**config.mk**
```make
export PLATFORM = asap7
export DESIGN_NAME = sram_read_arbiter
export DESIGN_NICKNAME = d
export VERILOG_FILES = /design/src/rtl/sram_read_arbiter.sv
export SDC_FILE = /design/constraint.sdc
export NUM_CORES = 1
export LEC_CHECK = 0
export ABC_AREA = 1
export BUFFER_PORTS_ARGS = -buffer_cell BUFx2_ASAP7_75t_R
export CORE_UTILIZATION = 40
export CORNER = TC
export DETAILED_ROUTE_END_ITERATION = 7
export PLACE_DENSITY = 0.79
export RECOVER_POWER = 25
export SLEW_MARGIN = 40
export SYNTH_ARGS = -nofsm -noshare
export SYNTH_HDL_FRONTEND = slang
export SYNTH_SLANG_ARGS = --single-unit
```
**constraint.sdc**
```tcl
# times in ps, capacitances in fF
create_clock -name clk -period 220 [get_ports clk]
set_input_delay 33 -clock clk [delete_from_list [all_inputs] [get_ports clk]]
set_output_delay 33 -clock clk [all_outputs]
set_load 10 [all_outputs]
```
**src/rtl/sram_read_arbiter.sv**
```systemverilog
// Two-master AXI-lite read arbiter sharing one SRAM read port between IFU (m0) and LSU (m1).
// Define SRAM_ARB_RR_EN for round-robin tie-breaking; default build uses fixed priority (m1 over m0).
module sram_read_arbiter #(
  parameter int ADDR_W = 32,
  parameter int DATA_W = 32
) (
  input  logic              clk,
  input  logic              rst,
  input  logic [ADDR_W-1:0] m0_araddr,
  input  logic              m0_arvalid,
  output logic              m0_arready,
  output logic              m0_rvalid,
  output logic [DATA_W-1:0] m0_rdata,
  output logic [1:0]        m0_rresp,
  input  logic              m0_rready,
  input  logic [ADDR_W-1:0] m1_araddr,
  input  logic              m1_arvalid,
  output logic              m1_arready,
  output logic              m1_rvalid,
  output logic [DATA_W-1:0] m1_rdata,
  output logic [1:0]        m1_rresp,
  input  logic              m1_rready,
  output logic [ADDR_W-1:0] s_araddr,
  output logic              s_arvalid,
  input  logic              s_arready,
  input  logic              s_rvalid,
  input  logic [DATA_W-1:0] s_rdata,
  input  logic [1:0]        s_rresp,
  output logic              s_rready,
  output logic [1:0]        grant
);

  typedef enum logic [1:0] {IDLE, ADDR, DATA} state_t;

  state_t            state, state_nxt;
  logic [1:0]        grant_nxt;
  logic [ADDR_W-1:0] addr_q, addr_nxt;
  logic              last_q, last_nxt;
  logic              win;  // 1 selects m1

`ifdef SRAM_ARB_RR_EN
  // On a tie the master that did not finish last wins.
  always_comb win = (m0_arvalid && m1_arvalid) ? ~last_q : m1_arvalid;
`else
  always_comb win = m1_arvalid;
`endif

  always_ff @(posedge clk) begin
    if (rst) begin
      state  <= IDLE;
      grant  <= 2'b00;
      addr_q <= '0;
      last_q <= 1'b0;
    end else begin
      state  <= state_nxt;
      grant  <= grant_nxt;
      addr_q <= addr_nxt;
      last_q <= last_nxt;
    end
  end

  assign s_araddr = addr_q;

  always_comb begin
    state_nxt  = state;
    grant_nxt  = grant;
    addr_nxt   = addr_q;
    last_nxt   = last_q;
    m0_arready = 1'b0;
    m1_arready = 1'b0;
    s_arvalid  = 1'b0;
    s_rready   = 1'b0;
    m0_rvalid  = 1'b0;
    m0_rdata   = '0;
    m0_rresp   = 2'b00;
    m1_rvalid  = 1'b0;
    m1_rdata   = '0;
    m1_rresp   = 2'b00;
    case (state)
      IDLE: begin
        if (m0_arvalid || m1_arvalid) begin
          m0_arready = ~win;
          m1_arready = win;
          addr_nxt   = win ? m1_araddr : m0_araddr;
          grant_nxt  = win ? 2'b10 : 2'b01;
          state_nxt  = ADDR;
        end
      end
      ADDR: begin
        s_arvalid = 1'b1;
        if (s_arready) state_nxt = DATA;
      end
      DATA: begin
        // Read data is a combinational pass-through to the owner only.
        if (grant[1]) begin
          s_rready  = m1_rready;
          m1_rvalid = s_rvalid;
          m1_rdata  = s_rdata;
          m1_rresp  = s_rresp;
        end else begin
          s_rready  = m0_rready;
          m0_rvalid = s_rvalid;
          m0_rdata  = s_rdata;
          m0_rresp  = s_rresp;
        end
        if (s_rvalid && s_rready) begin
          last_nxt  = grant[1];
          grant_nxt = 2'b00;
          state_nxt = IDLE;
        end
      end
      default: begin
        state_nxt = IDLE;
        grant_nxt = 2'b00;
      end
    endcase
  end

endmodule

```
**asap7_excerpts/config.mk**
```make
# Some lines of asap7/config.mk
# A value set with ?= is a default, which the design's own settings replace.
export DONT_USE_CELLS          = *x1p*_ASAP7* *xp*_ASAP7*
export DONT_USE_CELLS          += SDF* ICG*
export PLACE_DENSITY ?= 0.60
export MIN_ROUTING_LAYER       ?= M2
export MIN_CLK_ROUTING_LAYER   ?= M4
export MAX_ROUTING_LAYER       ?= M7
```
**asap7_excerpts/tech.lef**
```lef
# Some lines of asap7/lef/asap7_tech_1x_201209.lef
LAYER M2
  TYPE ROUTING ;
  DIRECTION HORIZONTAL ;
  WIDTH 0.018 ;
  PITCH 0.045 0.036 ;
END M2
LAYER M3
  TYPE ROUTING ;
  DIRECTION VERTICAL ;
  PITCH 0.036 ;
  WIDTH 0.018 ;
END M3
LAYER M4
  TYPE ROUTING ;
  DIRECTION HORIZONTAL ;
  PITCH 0.048 ;
  WIDTH 0.024 ;
END M4
LAYER M5
  TYPE ROUTING ;
  DIRECTION VERTICAL ;
  PITCH 0.048 ;
  WIDTH 0.024 ;
END M5
LAYER M6
  TYPE ROUTING ;
  DIRECTION HORIZONTAL ;
  PITCH 0.064 ;
  WIDTH 0.032 ;
END M6
LAYER M7
  TYPE ROUTING ;
  DIRECTION VERTICAL ;
  PITCH 0.064 ;
  WIDTH 0.032 ;
  TYPE ROUTING ;
  DIRECTION VERTICAL ;
END M7
# Some lines of asap7/lef/asap7sc7p5t_28_R_1x_220121a.lef
SITE asap7sc7p5t
  CLASS CORE ;
  SIZE 0.054 BY 0.270 ;
END asap7sc7p5t
```
**asap7_excerpts/setRC.tcl**
```tcl
# Some lines of asap7/setRC.tcl
# Resistance in kohm and capacitance in fF, per um of wire. Final timing uses extracted values instead.
set_layer_rc -layer M2 -resistance 4.62311E-02 -capacitance 1.84542E-01
set_layer_rc -layer M3 -resistance 3.63251E-02 -capacitance 1.53955E-01
set_layer_rc -layer M4 -resistance 2.03083E-02 -capacitance 1.89434E-01
set_layer_rc -layer M5 -resistance 1.93005E-02 -capacitance 1.71593E-01
set_layer_rc -layer M6 -resistance 1.18619E-02 -capacitance 1.76146E-01
set_layer_rc -layer M7 -resistance 1.25311E-02 -capacitance 1.47030E-01
set_wire_rc -signal -resistance 3.23151E-02 -capacitance 1.73323E-01
set_wire_rc -clock -resistance 5.13971E-02 -capacitance 1.44549E-01
```
**asap7_excerpts/cells.lib**
```liberty
/* Excerpt of the cell library that the flow read, with its values unchanged. Cells: for some kinds
   of gate, the type with the most instances after synthesis of the first run. Some cells of the
   worst setup path after synthesis of the first run are included. Some of that path's arcs have
   their delay table, with only the index points near the path's slews and loads. All files have the
   units and conditions of the first. Other cells, attributes and tables are omitted. */
/* asap7/lib/NLDM/asap7sc7p5t_AO_RVT_TT_nldm_211120.lib.gz */
library (asap7sc7p5t_AO_RVT_TT_nldm_211120) {
  delay_model : table_lookup;
  capacitive_load_unit (1,ff);
  leakage_power_unit : "1pW";
  time_unit : "1ps";
  voltage_unit : "1V";
  nom_temperature : 25;
  nom_voltage : 0.7;
  operating_conditions (PVT_0P7V_25C) {
    process : 1;
    temperature : 25;
    voltage : 0.7;
  }
  cell (AOI21x1_ASAP7_75t_R) {
    area : 0.11664;
    leakage_power () {
      value : 126.959;
    }
    pin (Y) {
      direction : output;
      function : "(!A1 * !B) + (!A2 * !B)";
      max_capacitance : 23.04;
    }
    pin (A1) {
      direction : input;
      capacitance : 1.11252;
    }
    pin (A2) {
      direction : input;
      capacitance : 0.963289;
    }
    pin (B) {
      direction : input;
      capacitance : 1.13437;
    }
  }
}
/* asap7/lib/NLDM/asap7sc7p5t_INVBUF_RVT_TT_nldm_220122.lib.gz */
library (asap7sc7p5t_INVBUF_RVT_TT_nldm_211120) {
  lu_table_template (delay_template_7x7_x1) {
    variable_1 : input_net_transition;
    variable_2 : total_output_net_capacitance;
  }
  cell (BUFx2_ASAP7_75t_R) {
    area : 0.0729;
    pin (Y) {
      direction : output;
      function : "A";
      max_capacitance : 92.16;
      timing () {
        related_pin : "A";
        timing_sense : positive_unate;
        timing_type : combinational;
        cell_rise (delay_template_7x7_x1) {
          index_1 ("20, 40, 80");
          index_2 ("5.76, 11.52, 23.04");
          values ( \
            "31.5351, 43.0399, 65.9169", \
            "37.1229, 48.6769, 71.4952", \
            "44.615, 56.2311, 79.1033" \
          );
        }
      }
    }
    pin (A) {
      direction : input;
      capacitance : 0.534279;
    }
  }
  cell (INVx1_ASAP7_75t_R) {
    area : 0.04374;
    leakage_power () {
      value : 51.1588;
    }
    pin (Y) {
      direction : output;
      function : "!A";
      max_capacitance : 46.08;
    }
    pin (A) {
      direction : input;
      capacitance : 0.619928;
    }
  }
  cell (INVx2_ASAP7_75t_R) {
    area : 0.05832;
    pin (Y) {
      direction : output;
      function : "!A";
      max_capacitance : 92.16;
      timing () {
        related_pin : "A";
        timing_sense : negative_unate;
        timing_type : combinational;
        cell_rise (delay_template_7x7_x1) {
          index_1 ("40, 80, 160");
          index_2 ("1.44, 2.88");
          values ( \
            "14.8689, 20.0835", \
            "20.0249, 27.2426", \
            "27.0267, 36.9854" \
          );
        }
      }
    }
    pin (A) {
      direction : input;
      capacitance : 1.19281;
    }
  }
}
/* asap7/lib/NLDM/asap7sc7p5t_SEQ_RVT_TT_nldm_220123.lib */
library (asap7sc7p5t_SEQ_RVT_TT_nldm_220123) {
  lu_table_template (delay_template_7x7) {
    variable_1 : input_net_transition;
    variable_2 : total_output_net_capacitance;
  }
  cell (DFFHQNx1_ASAP7_75t_R) {
    area : 0.2916;
    leakage_power () {
      value : 229.737;
    }
    pin (QN) {
      direction : output;
      function : "IQN";
      max_capacitance : 46.08;
      timing () {
        related_pin : "CLK";
        timing_sense : non_unate;
        timing_type : rising_edge;
        cell_fall (delay_template_7x7) {
          index_1 ("5, 10, 20");
          index_2 ("2.88, 5.76");
          values ( \
            "58.9449, 71.3712", \
            "60.6831, 73.1098", \
            "63.9543, 76.3841" \
          );
        }
      }
    }
    pin (CLK) {
      direction : input;
      capacitance : 0.474736;
    }
    pin (D) {
      direction : input;
      capacitance : 0.558822;
    }
    ff (IQN,IQNN) {
      clocked_on : "CLK";
      next_state : "!D";
    }
  }
}
/* asap7/lib/NLDM/asap7sc7p5t_SIMPLE_RVT_TT_nldm_211120.lib.gz */
library (asap7sc7p5t_SIMPLE_RVT_TT_nldm_211120) {
  lu_table_template (delay_template_7x7_x1) {
    variable_1 : input_net_transition;
    variable_2 : total_output_net_capacitance;
  }
  cell (AND3x1_ASAP7_75t_R) {
    area : 0.08748;
    leakage_power () {
      value : 100.76;
    }
    pin (Y) {
      direction : output;
      function : "(A * B * C)";
      max_capacitance : 46.08;
    }
    pin (A) {
      direction : input;
      capacitance : 0.589755;
    }
    pin (B) {
      direction : input;
      capacitance : 0.553015;
    }
    pin (C) {
      direction : input;
      capacitance : 0.55229;
    }
  }
  cell (NAND2x1_ASAP7_75t_R) {
    area : 0.08748;
    pin (Y) {
      direction : output;
      function : "(!A) + (!B)";
      max_capacitance : 46.08;
      timing () {
        related_pin : "B";
        timing_sense : negative_unate;
        timing_type : combinational;
        cell_fall (delay_template_7x7_x1) {
          index_1 ("20, 40, 80");
          index_2 ("1.44, 2.88, 5.76, 11.52");
          values ( \
            "13.1088, 17.7457, 25.9856, 42.3784", \
            "16.8992, 23.1671, 32.7547, 49.335", \
            "21.3879, 30.0204, 43.0511, 62.8081" \
          );
        }
      }
    }
    pin (A) {
      direction : input;
      capacitance : 0.990183;
    }
    pin (B) {
      direction : input;
      capacitance : 0.990331;
    }
  }
}
```
# Word-level counts from Yosys, hierarchy flattened

Index checks and enable logic that the tools add are counted.

Output and inout port bits: 108
RAM bits: 0
Bits in registers: 36
Bits in latches: 0
ROM bits: 0
Memories kept: 0

Shift operators: 0
Div/mod/pow operators: 0
Muxes and demuxes: 28
$lt $le $gt $ge: 0
$mul: 0
Equality and inequality tests: 5
Reductions and logical operators: 6
Add/subtract/negate cells: 0
Bitwise logic cells: 2

Operator list:

| operator                                      | count |
|---|---|
| two-way mux 32 bit                            | 5 |
| two-way mux 2 bit                             | 9 |
| two-way mux 1 bit                             | 12 |
| case mux 2 bit (3 select lines)               | 2 |
| != test 2 bit, second input constant          | 3 |
| AND reduction 3 bit                           | 2 |
| == test 2 x 1 -> 1 bit, second input constant | 1 |
| == test 2 bit, second input constant          | 1 |
| zero test 2 bit                               | 1 |
| NOT 1 bit                                     | 2 |
| AND reduction 2 bit                           | 1 |
| logical AND 1 bit                             | 1 |
| logical OR 1 bit                              | 1 |

# Depth between registers and ports, before layout

Gate-level depths: netlist of the first run.

Depth after elaboration: 5
Gate-level depth with buffers: 7

# Least setup slack after synthesis of the first run

Ideal clock, no wire load.

Path kind: reg-to-output
From: register state[1]
To: output port m1_rdata[10]
Required time: 187.0 ps
Arrival time: 222.0 ps
Buffers on the path: 1
Setup slack: -35.0 ps
Cell stages (with the launch flop): 6
Path through: DFFHQNx1 > INVx2 > NAND2x1 > INVx3 > BUFx2 > AND3x1

Cells in the longest elaborated chain, start to end: 2

Ends and longest elaborated chain:

| element                | line | text |
|---|---|---|
| start, declared        | 35   | `state_t state, state_nxt;` |
| start signal, assigned | 55   | `state <= state_nxt;` |
| == test 2 bit          | 79   | `case (state)` |
| two-way mux 32 bit     | 79   |  |
| end, declared          | 20   | `output logic [DATA_W-1:0] m1_rdata,` |

Every way passes these cells.

# Worst setup path after layout of the first run

From: register state[1]
To: output port m1_rdata[0]

Same word-level chain as after synthesis.

# The excerpt's cells in the synthesized netlist of the first run

Cells by type:

| cell             | count | area of all instances (um2) |
|---|---|---|
| AND3x1           | 70    | 6.124 |
| AOI21x1          | 69    | 8.048 |
| INVx1            | 38    | 1.662 |
| DFFHQNx1         | 36    | 10.498 |
| BUFx2            | 11    | 0.802 |
| NAND2x1          | 7     | 0.612 |
| INVx2            | 2     | 0.117 |
| other types (12) | 99    | 9.302 |
| total            | 332   | 37.164 |

# Cell delays on the worst setup path before layout of the first run

Ideal clock, no wire load.

Path kind: reg-to-output
Clock arrival at the launching flip-flop: 0.0 ps

Arc by arc:

| cell     | arc     | transitions | slew at the input (ps) | fanout | output load (fF) | cell delay (ps) | output arrival (ps) |
|---|---|---|---|---|---|---|---|
| DFFHQNx1 | CLK->QN | rise->fall  | 0.0                    | 3      | 4.48             | 64.1            | 64.1 |
| INVx2    | A->Y    | fall->rise  | 45.1                   | 3      | 2.60             | 19.9            | 84.0 |
| NAND2x1  | B->Y    | rise->fall  | 22.8                   | 3      | 3.43             | 20.1            | 104.2 |
| INVx3    | A->Y    | fall->rise  | 30.1                   | 8      | 4.90             | 18.6            | 122.7 |
| BUFx2    | A->Y    | rise->rise  | 21.7                   | 10     | 5.79             | 32.1            | 154.8 |
| AND3x1   | A->Y    | rise->rise  | 29.1                   | 1      | 10.00            | 67.2            | 222.0 |

Arrival time: 222.0 ps
Required time: 187.0 ps
Setup slack: -35.0 ps

==> results by group, run 1 <==
Placement
  • DP Worst Slack: -12.2 ps
  • GP Congestion: 0.565
  • Port Buffers: 213
  • Final HPWL DP: 1.02 mm
  • Placed Area: 63.9 um^2

Critical path
  • Max FO, Critical Path: 13
  • Reg2Reg Depth: 7
  • WP data required: 187 ps
  • FF-to-FF Start: state[0]
  • Crit path DAT: 261 ps
  • Worst setup SP type: flip-flop
  • CP endpoint kind: output pin
  • Setup crit start: state[1]
  • Worst setup path category: flip-flop to output pin

Clock tree
  • Clock-pin slew on the worst setup and hold paths: 38 ps
  • Worst-Skew Late Latency: 55 ps
  • CTS max path bufs: 2
  • H-tree depth: 2
  • CTS Root Cell: BUFx2
  • Cts bufs inserted: 5
  • CTS Sinks: 36
  • CTS tree: done

GRT
  • Grt total ovfl: 0
  • Largest net degree at the start of global routing: 37
  • Vias in the first global route: 4236
  • Gr usage total: 14.1%
  • First-pass GRT wire length: 2.37 mm

Layout
  • FILL cells: 297
  • Area Growth Syn to Fin: 115%
  • Commonest non-fill, non-tap cell in the layout: BUFx2
  • Final Cell Area: 80.1 um^2
  • Final-stage net count: 676
  • Most frequent cells in the layout: 145 x BUFx2, 69 x AND3x4, 69 x AOI21x1, 68 x BUFx12f, 38 x INVx1
  • Share of cells above drive strength 1: 67.6%
  • Core Util, Final: 88.2%
  • Ant. Diodes: 0

Worst hold path
  • Hold path cells: 4
  • Hold Path Origin: m0_araddr[5]
  • Hold WC Path Type: primary input to flip-flop

Yosys
  • Post-synth cell types: 19
  • Top cell type's share of synthesized area: 28.2%
  • Share of the yosys chip area belonging to registers: 28.2%
  • Syn_nets: 438
  • YS warnings: 1
  • Average cell area after synthesis: 0.112 um^2
  • Post-synthesis cell area: 37.2 um^2
  • Post-Syn Instances: 332
  • Leading area contributor after synthesis: DFFHQNx1
  • Top cells by area, synth: DFFHQNx1 28%, AOI21x1 22%, AND3x1 16%, AND2x2 7.8%, AO21x1 7.8%
  • Register bit total from synthesis: 36

Routing
  • Starting DRT DRC Count: 48
  • Via Count: 4313
  • WL/cell: 2.75 um
  • Vias per cell: 6.73
  • DRT Pass-1 Iters: 2
  • Routed Antenna Nets: 0
  • Post-route DRC: 0
  • Drt total wl: 1.76 mm

Outcome
  • Status: finished, violations left
  • Failing checks: negative setup slack

STA
  • Max frequency: 3.40 GHz
  • Skew final: 5.53 ps
  • Final worst slack: -73.9 ps
  • Setup TNS: -5698 ps
  • Final min period: 294 ps
  • Pin slew with the least headroom to its limit: 150 ps
  • RSZ-0062 raised after global routing: true
  • Fin. max-slew vios: 0
  • Worst hold slack: 9.09 ps
  • Rel. slew slack: 53.1%
  • Final setup violation count: 108
  • Tcrit/Tclk final: 134%
  • Final hold violations: 0

Power
  • Clock group share of total power: 16.6%
  • Switch share: 43.0%
  • Worst vdd ir: 5.22 mV
  • Power Dens Cells: 10200 nW/um^2
  • Pleak: 114 nW
  • Sequential power share: 29.7%
  • Sw power: 0.353 mW
  • Comb power frac: 53.7%
  • Internal power: 0.467 mW

Die
  • Core footprint: 90.8 um^2
  • IO Count: 214
  • Initial core utilization: 40.9%
  • Die Y: 11.6 um
  • Die Footprint: 135 um^2
  • Die Wd: 11.6 um
  • Rows: 35

Job
  • Max-Cap Viols: 0
[cell families after synthesis]
logic type	count (synthesis)	share of synthesized area, %
DFF	36	28.2
buffers and inverters	75	13.7
and+or+nand+nor	117	28.0
AOI/OAI and AO/OA	104	30.1
[worst paths after layout]
kind | end | slack, ps
max | m1_rdata[0] | -74
min | s_araddr[5] | 9
max reg2reg | s_araddr[27] | -23
min reg2reg | s_araddr[18] | 51
[worst max-delay path: stages (launching register included)]
cell and delay (ps):
DFFHQNx1 66, INVx2 15, NAND2x2 24, INVx5 19, BUFx12f 26, AND3x4 31
BUFx12f 20
[layout make-up]
cell class / instances / area (um^2) / area share (%)
inverter: 43 / 2.08 / 2.60
timing repair buffer: 262 / 34.6 / 43.2
timing repair inverter: 1 / 0.0729 / 0.0910
sequential: 36 / 10.5 / 13.1
clock inverter: 1 / 0.102 / 0.127
tap: 70 / 2.04 / 2.55
multi-input combinational: 221 / 29.9 / 37.4
clock buffer: 7 / 0.773 / 0.965
[power by group through the flow]
stage          clock [mW]  sequential [mW]  combinational [mW]
6_report            0.136            0.244               0.441
4_1_cts             0.135            0.243               0.404
3_3_place_gp            0            0.251               0.366
2_1_floorplan           0            0.250               0.272
3_5_place_dp            0            0.251               0.369
5_1_grt             0.142            0.245               0.452
[flip-flops by register name (all words and copies together) (netlist names)]
name	count
s_araddr	32
state	2
grant	2
[metrics by stage]
step                total power, mW  std cells
finish                        0.821        641
global route                  0.839        641
detailed placement            0.620        616
CTS                           0.782        628
global placement              0.616        616
floorplan                     0.522        332
[layer usage]
metal	up-vias	track usage, %	wire length [um]
M1	1572	-	-
M2	2215	24.2	505
M3	369	31.8	911
M4	155	4.91	182
M5	2	7.50	162
M6	0	0	0
M7	-	0	0
[synthesized netlist by cell type]
cell type  count
OAI21x1        2
BUFx6f         7
AO21x1        33
NOR2x2         2
BUFx4f         1
AND2x2        33
NAND2x2        1
INVx3          2
BUFx3         13
NAND2x1        7
OR3x1          2
NOR2x1         2
AOI21x1       69
INVx1         38
AND3x1        70
BUFx2         11
INVx4          1
DFFHQNx1      36
INVx2          2
[what timing repair did]
action	4_1_cts	5_1_grt
hold buffers	1	0
setup buffers	4	10
pin swaps	5	11
gates resized for setup	265	45
setup endpoints to repair	75	108
endpoints found under the hold margin	1	0
cloned	0	5
Note: power is estimated with default switching activity, not from simulation.
==> run 2, diff against run 1 <==
- BUFFER_PORTS_ARGS: -buffer_cell BUFx2_ASAP7_75t_R -> -buffer_cell BUFx3_ASAP7_75t_R
- CAP_MARGIN: default -> 20
- REMOVE_ABC_BUFFERS: default -> 1
==> run 2 against run 1 <==
The run still ends with negative setup slack unresolved; maximum frequency is 4.3% higher; clock skew down 1.2 ps; sequential cell count stayed put; critical path depth did not move; sequential power about the same; register-to-register slack worse by 11 ps; critical path type unchanged.
==> results by group, run 2 (synthesized netlist as in run 1, its figures left out) <==
Clock tree
  • Clock-pin slew on the worst setup and hold paths: 34 ps (-5 ps)
  • H-tree depth: 2 (unchanged)
  • Worst-Skew Late Latency: 52 ps (-4 ps)
  • Cts bufs inserted: 5 (unchanged)
  • CTS tree: done
  • CTS Root Cell: BUFx2
  • CTS Sinks: 36 (unchanged)
  • CTS max path bufs: 2 (unchanged)

STA
  • Tcrit/Tclk final: 128% (-5.5 points)
  • Rel. slew slack: 69.9% (+17 points)
  • Final min period: 282 ps (-12.1 ps)
  • Fin. max-slew vios: 0 (unchanged)
  • Max frequency: 3.55 GHz (+4.3%)
  • Final hold violations: 0 (unchanged)
  • Pin slew with the least headroom to its limit: 96.2 ps (-53.7 ps)
  • Final setup violation count: 108 (unchanged)
  • Final worst slack: -61.8 ps (+12.1 ps)
  • RSZ-0062 raised after global routing: true
  • Skew final: 4.31 ps (-1.22 ps)

Critical path
  • Reg2reg end: s_araddr[4]
  • Crit-path slowest cell: DFFHQNx1
  • Worst setup path category: flip-flop to output pin
  • WP data required: 187 ps (about the same)
  • CP endpoint kind: output pin
  • Crit path DAT: 249 ps (-12 ps)
  • Setup crit start: state[1]
  • R2r setup slk: -35 ps (-11 ps)
  • FF-to-FF Start: state[0]
  • Worst setup SP type: flip-flop
  • Slowest Stage Delay on Critical Path: 62 ps (-4 ps)
  • Max FO, Critical Path: 17 (+4)
  • Reg2Reg Depth: 8 (+1)
  • Worst-path cell chain: INVx2, NAND2x2, INVx4, BUFx24, AND3x1, BUFx6f

GRT
  • Largest net degree at the start of global routing: 37 (unchanged)
  • First-pass GRT wire length: 1.89 mm (-20%)
  • Grt total ovfl: 0 (unchanged)
  • Gr usage total: 10.7% (-3.3 points)
  • Vias in the first global route: 3718 (-12%)

Power
  • Internal power: 0.441 mW (-5.6%)
  • Comb power frac: 54.4% (+0.7 points)
  • Switch share: 41.8% (-1.3 points)
  • Power Dens Cells: 11400 nW/um^2 (+11%)
  • Worst vdd ir: 3.58 mV (-31%)
  • Clock group share of total power: 13.6% (-3.0 points)
  • Sw power: 0.316 mW (-10%)
  • Sequential power share: 32.0% (+2.3 points)
  • Final total power: 0.758 mW (-7.7%)
  • Pleak: 82.9 nW (-28%)

Outcome
  • Status: finished, violations left
  • Failing checks: negative setup slack

Routing
  • Routed Antenna Nets: 0 (unchanged)
  • Vias per cell: 6.22 (-7.6%)
  • Via Count: 3928 (-8.9%)
  • M4 WL: 214 um (+18%)
  • WL/cell: 1.96 um (-29%)
  • Post-route DRC: 0 (unchanged)
  • Drt total wl: 1.24 mm (-30%)
  • WL M3: 525 um (-42%)
  • M2 wire length: 444 um (-12%)
  • DRT Pass-1 Iters: 3 (+1)
  • Starting DRT DRC Count: 33 (-31%)

Worst hold path
  • Hold Path Origin: s_rvalid
  • Hold path cells: 3 (-1)
  • Endpoint, Worst Hold: state[1]
  • Hold WC Path Type: primary input to flip-flop

Layout
  • Ant. Diodes: 0 (unchanged)
  • Area Growth Syn to Fin: 78.5%
  • Number of flip-flops in the largest register: 32 (unchanged)
  • Final Cell Area: 66.3 um^2 (-17%)
  • Most frequent cells in the layout: 146 x BUFx3, 90 x BUFx6f, 69 x AOI21x1, 68 x AND3x1, 38 x INVx1
  • Share of cells above drive strength 1: 54.8% (-13 points)
  • Final-stage net count: 667 (-1.3%)
  • FILL cells: 445 (+50%)
  • Commonest non-fill, non-tap cell in the layout: BUFx3
  • Layout Cells excl Fill: 632 (-1.4%)

Die
  • Rows: 35 (unchanged)
  • Die Y: 11.6 um (unchanged)
  • Die Footprint: 135 um^2 (unchanged)
  • Core footprint: 90.8 um^2 (unchanged)
  • Die Wd: 11.6 um (unchanged)
  • IO Count: 214 (unchanged)
  • Initial core utilization: 40.9% (unchanged)

Job
  • Max-Cap Viols: 0 (unchanged)

Placement
  • Final HPWL DP: 949 um (-6.6%)
  • GP Congestion: 0.544 (-3.7%)
  • Placed insts: 606 (-1.6%)
  • Placed Area: 57.7 um^2 (-9.7%)
  • Port Buffers: 213 (unchanged)
run 2: changes by cell type in the layout (fill, tap and decap cells not counted), sizes merged:
cell	previous run	this run
BUF	269	262
INV	45	43
run 2: metal layers:
metal / track usage, % / part of all wire (%)
M2: 23.7 / 36
M3: 19.2 / 42
M4: 7.45 / 17
M5: 2.72 / 4.0
M6: 0 / 0
M7: 0 / 0
run 2: worst max-delay path by stage:
| stage | slack [ps] | end | cells after the start |
|---|---|---|---|
| 2_1_floorplan | -161 | s_rready | 4 |
| 3_3_place_gp | 1 | m1_rdata[11] | 6 |
| 3_5_place_dp | -4 | m0_rdata[8] | 6 |
| 4_1_cts | -61 | m0_rdata[29] | 6 |
| 5_1_grt | -75 | m1_rdata[8] | 6 |
| 6_report | -62 | m1_rdata[8] | 6 |
run 2: power by group through the flow:
stage,logic (mW),clock network (mW),registers (mW)
after floorplan,0.220,0,0.254
after global placement,0.361,0,0.250
after detailed placement,0.363,0,0.251
after CTS,0.384,0.105,0.243
after global routing,0.427,0.112,0.244
final,0.412,0.103,0.242
run 2: worst max-delay path: cells and delay by family (launching register included):
family                 cells  cell delay, ps
buffers and inverters      4              89
flip-flops                 1              62
AND/OR/NAND/NOR            2              43
run 2: final cells by class:
type / instances / area [um^2] / area share [%]
well taps: 70 / 2.04 / 3.08
clock buffers: 8 / 0.627 / 0.945
repair buffers: 254 / 29.1 / 43.9
multi-input cells: 221 / 22.0 / 33.1
inverters: 43 / 2.04 / 3.08
flip-flops and latches: 36 / 10.5 / 15.8
run 2: metrics by stage:
step	utilization, %	TNS [ps]	hold WS, ps	setup slack [ps]
after floorplan	-	-8812	27.7	-161
after global placement	63.5	0	52.5	1.32
after detailed placement	63.5	-4.83	53.0	-3.77
after CTS	70.4	-4373	5.72	-61.5
after global routing	73.0	-6365	3.39	-74.5
final	73.0	-5174	7.21	-61.8
run 2: what timing repair did:
item / CTS / global route
setup buffers: 6 / 9
endpoints found under the setup margin: 75 / 108
endpoints found under the hold margin: 1 / 0
pin swaps: 39 / 13
cloned: 0 / 5
hold buffers: 1 / 0
gates resized for setup: 160 / 28
==> run 3, diff against run 2 <==
- GPL_ROUTABILITY_DRIVEN: default -> 0
- PLACE_DENSITY: 0.79 -> 0.8
==> run 3 against run 2 <==
Clock power rose by 6%; sequential cell count did not move; wire length rose by 5.7%; utilization rose by 1.9 points; via count fell by 0.61%; first-iteration DRC count rose by 70%; combinational power rose by 2%; global-route usage barely moved; highest routed layer unchanged; the flow still finishes with violations (negative setup slack); register-to-register slack got worse by 10 ps; critical path depth did not move; count of clock-buffer cells in the layout fell by 1; die area did not move.
==> results by group, run 3 (synthesized netlist as in run 1, its figures left out) <==
Critical path
  • FF-to-FF Start: state[0]
  • WP data required: 187 ps (about the same)
  • Reg2Reg Depth: 9 (+1)
  • Crit path DAT: 255 ps (+6 ps)
  • Crit-path slowest cell: DFFHQNx1
  • Crit path depth: 6 (unchanged)
  • WP buf/inv: 4 (unchanged)
  • Largest delay share family, worst path: buffers and inverters
  • Worst-path cell chain: INVx2, NAND2x2, INVx4, BUFx24, AND3x1, BUFx6f
  • Slowest Stage Delay on Critical Path: 62 ps (about the same)
  • Worst setup SP type: flip-flop
  • R2r setup slk: -45 ps (-10 ps)
  • Max FO, Critical Path: 26 (+9)
  • Critical Path End: m0_rdata[4]
  • Worst setup path category: flip-flop to output pin
  • Reg2reg end: s_araddr[2]
  • Setup crit start: state[1]
  • CP endpoint kind: output pin

Die
  • Core footprint: 90.8 um^2 (unchanged)
  • Die Y: 11.6 um (unchanged)
  • Die Footprint: 135 um^2 (unchanged)
  • Initial core utilization: 40.9% (unchanged)
  • Die Wd: 11.6 um (unchanged)
  • Rows: 35 (unchanged)
  • IO Count: 214 (unchanged)

Layout
  • Register Area: 10.5 um^2 (unchanged)
  • Commonest non-fill, non-tap cell in the layout: BUFx3
  • Ant. Diodes: 0 (unchanged)
  • Share of cells above drive strength 1: 56.0% (+1.2 points)
  • Final-stage net count: 667 (unchanged)
  • Number of flip-flops in the largest register: 32 (unchanged)
  • Most frequent cells in the layout: 152 x BUFx3, 82 x BUFx6f, 69 x AOI21x1, 63 x AND3x1, 38 x INVx1
  • Area of the multi-input gates: 22.7 um^2 (+3.2%)
  • FILL cells: 403 (-9.4%)
  • Area Growth Syn to Fin: 83.1%

STA
  • Pin slew with the least headroom to its limit: 101 ps (+4.93 ps)
  • Final min period: 288 ps (+5.70 ps)
  • Final worst slack: -67.5 ps (-5.70 ps)
  • Worst hold slack: 8.73 ps (+1.51 ps)
  • Tcrit/Tclk final: 131% (+2.6 points)
  • Final hold violations: 0 (unchanged)
  • Rel. slew slack: 68.4% (-1.5 points)
  • Max frequency: 3.48 GHz (-2.0%)
  • Fin. max-slew vios: 0 (unchanged)
  • Skew final: 3.83 ps (-0.484 ps)
  • RSZ-0062 raised after global routing: true
  • Final setup violation count: 109 (+0.93%)

GRT
  • Grt total ovfl: 0 (unchanged)
  • First-pass GRT wire length: 1.89 mm (+0.11%)
  • Largest net degree at the start of global routing: 53 (+43%)
  • Vias in the first global route: 3715 (-0.081%)
  • Gr usage total: 10.8% (+0.038 points)

Clock tree
  • Cts bufs inserted: 5 (unchanged)
  • Worst-Skew Late Latency: 52 ps (about the same)
  • Clock-pin slew on the worst setup and hold paths: 34 ps (about the same)
  • H-tree depth: 2 (unchanged)
  • CTS max path bufs: 2 (unchanged)
  • CTS Root Cell: BUFx2
  • CTS Sinks: 36 (unchanged)
  • CTS tree: done

Worst hold path
  • Hold WC Path Type: primary input to flip-flop

Routing
  • DRT Pass-1 Iters: 4 (+1)
  • Drt total wl: 1.31 mm (+5.7%)
  • Post-route DRC: 0 (unchanged)
  • Starting DRT DRC Count: 56 (+70%)
  • Routed Antenna Nets: 0 (unchanged)
  • Vias per cell: 6.18 (-0.61%)
  • Via Count: 3904 (-0.61%)
  • WL/cell: 2.07 um (+5.7%)

Outcome
  • Failing checks: negative setup slack
  • Status: finished, violations left

Power
  • Pleak: 87.0 nW (+5.0%)
  • Worst vdd ir: 3.59 mV (+0.22%)
  • Final total power: 0.770 mW (+1.7%)
  • Power Dens Cells: 11300 nW/um^2 (-0.85%)

Job
  • Max-Cap Viols: 0 (unchanged)

Placement
  • Final HPWL DP: 939 um (-1.1%)
  • Port Buffers: 213 (unchanged)
-- run 3: worst min-delay path by stage --
stage / from / endpoint / slack, ps / cells after the start
2_1_floorplan: rst / grant[0] / 28 / 1
3_3_place_gp: s_araddr[25] / s_araddr[25] / 53 / 1
3_5_place_dp: s_araddr[20] / s_araddr[20] / 53 / 1
4_1_cts: s_arready / state[1] / 0.04 / 3
5_1_grt: m0_araddr[2] / s_araddr[2] / 7 / 4
6_report: s_rvalid / state[1] / 9 / 3
-- run 3: layer usage --
layer	wire length, um	global-route usage (%)	part of all wire [%]
M2	476	23.5	36
M3	568	19.1	43
M4	209	7.30	16
M5	52	3.31	4.0
M6	0	0	0
M7	0	0	0
-- run 3: cell type report --
type / instances / area share [%]
repair buffers: 254 / 44.2
inverters: 43 / 3.02
well taps: 70 / 3.00
clock buffers: 7 / 0.879
flip-flops and latches: 36 / 15.4
clock inverters: 1 / 0.107
multi-input cells: 221 / 33.3
-- run 3: worst min-delay path: cells and delay by family --
| kind | cells | cell delay [ps] |
|---|---|---|
| AO/OA/AOI/OAI | 2 | 31 |
| buffers and inverters | 1 | 16 |
-- run 3: power breakdown --
group / internal [mW] / switching (mW) / total, mW
logic: 0.180 / 0.238 / 0.419
registers: 0.225 / 0.0179 / 0.243
clock network: 0.0415 / 0.0673 / 0.109
-- run 3: per-stage QoR --
stage	cell area [um^2]	setup WS, ps	cells	TNS, ps	utilization, %
finish	68.0	-67.5	632	-5829	74.9
global placement	57.3	-5.04	603	-109	63.1
CTS	64.4	-59.4	619	-4789	70.9
floorplan	34.1	-161	300	-8812	-
global route	68.0	-76.8	632	-6856	74.9
detailed placement	57.3	-9.41	603	-148	63.1
-- run 3: what timing repair did --
action,4_1_cts,5_1_grt
resized for setup,170,34
setup buffers,8,9
cloned,1,5
endpoints found under the setup margin,75,108
pin swaps,49,8
hold buffers,0,1
hold endpoints to repair,0,1
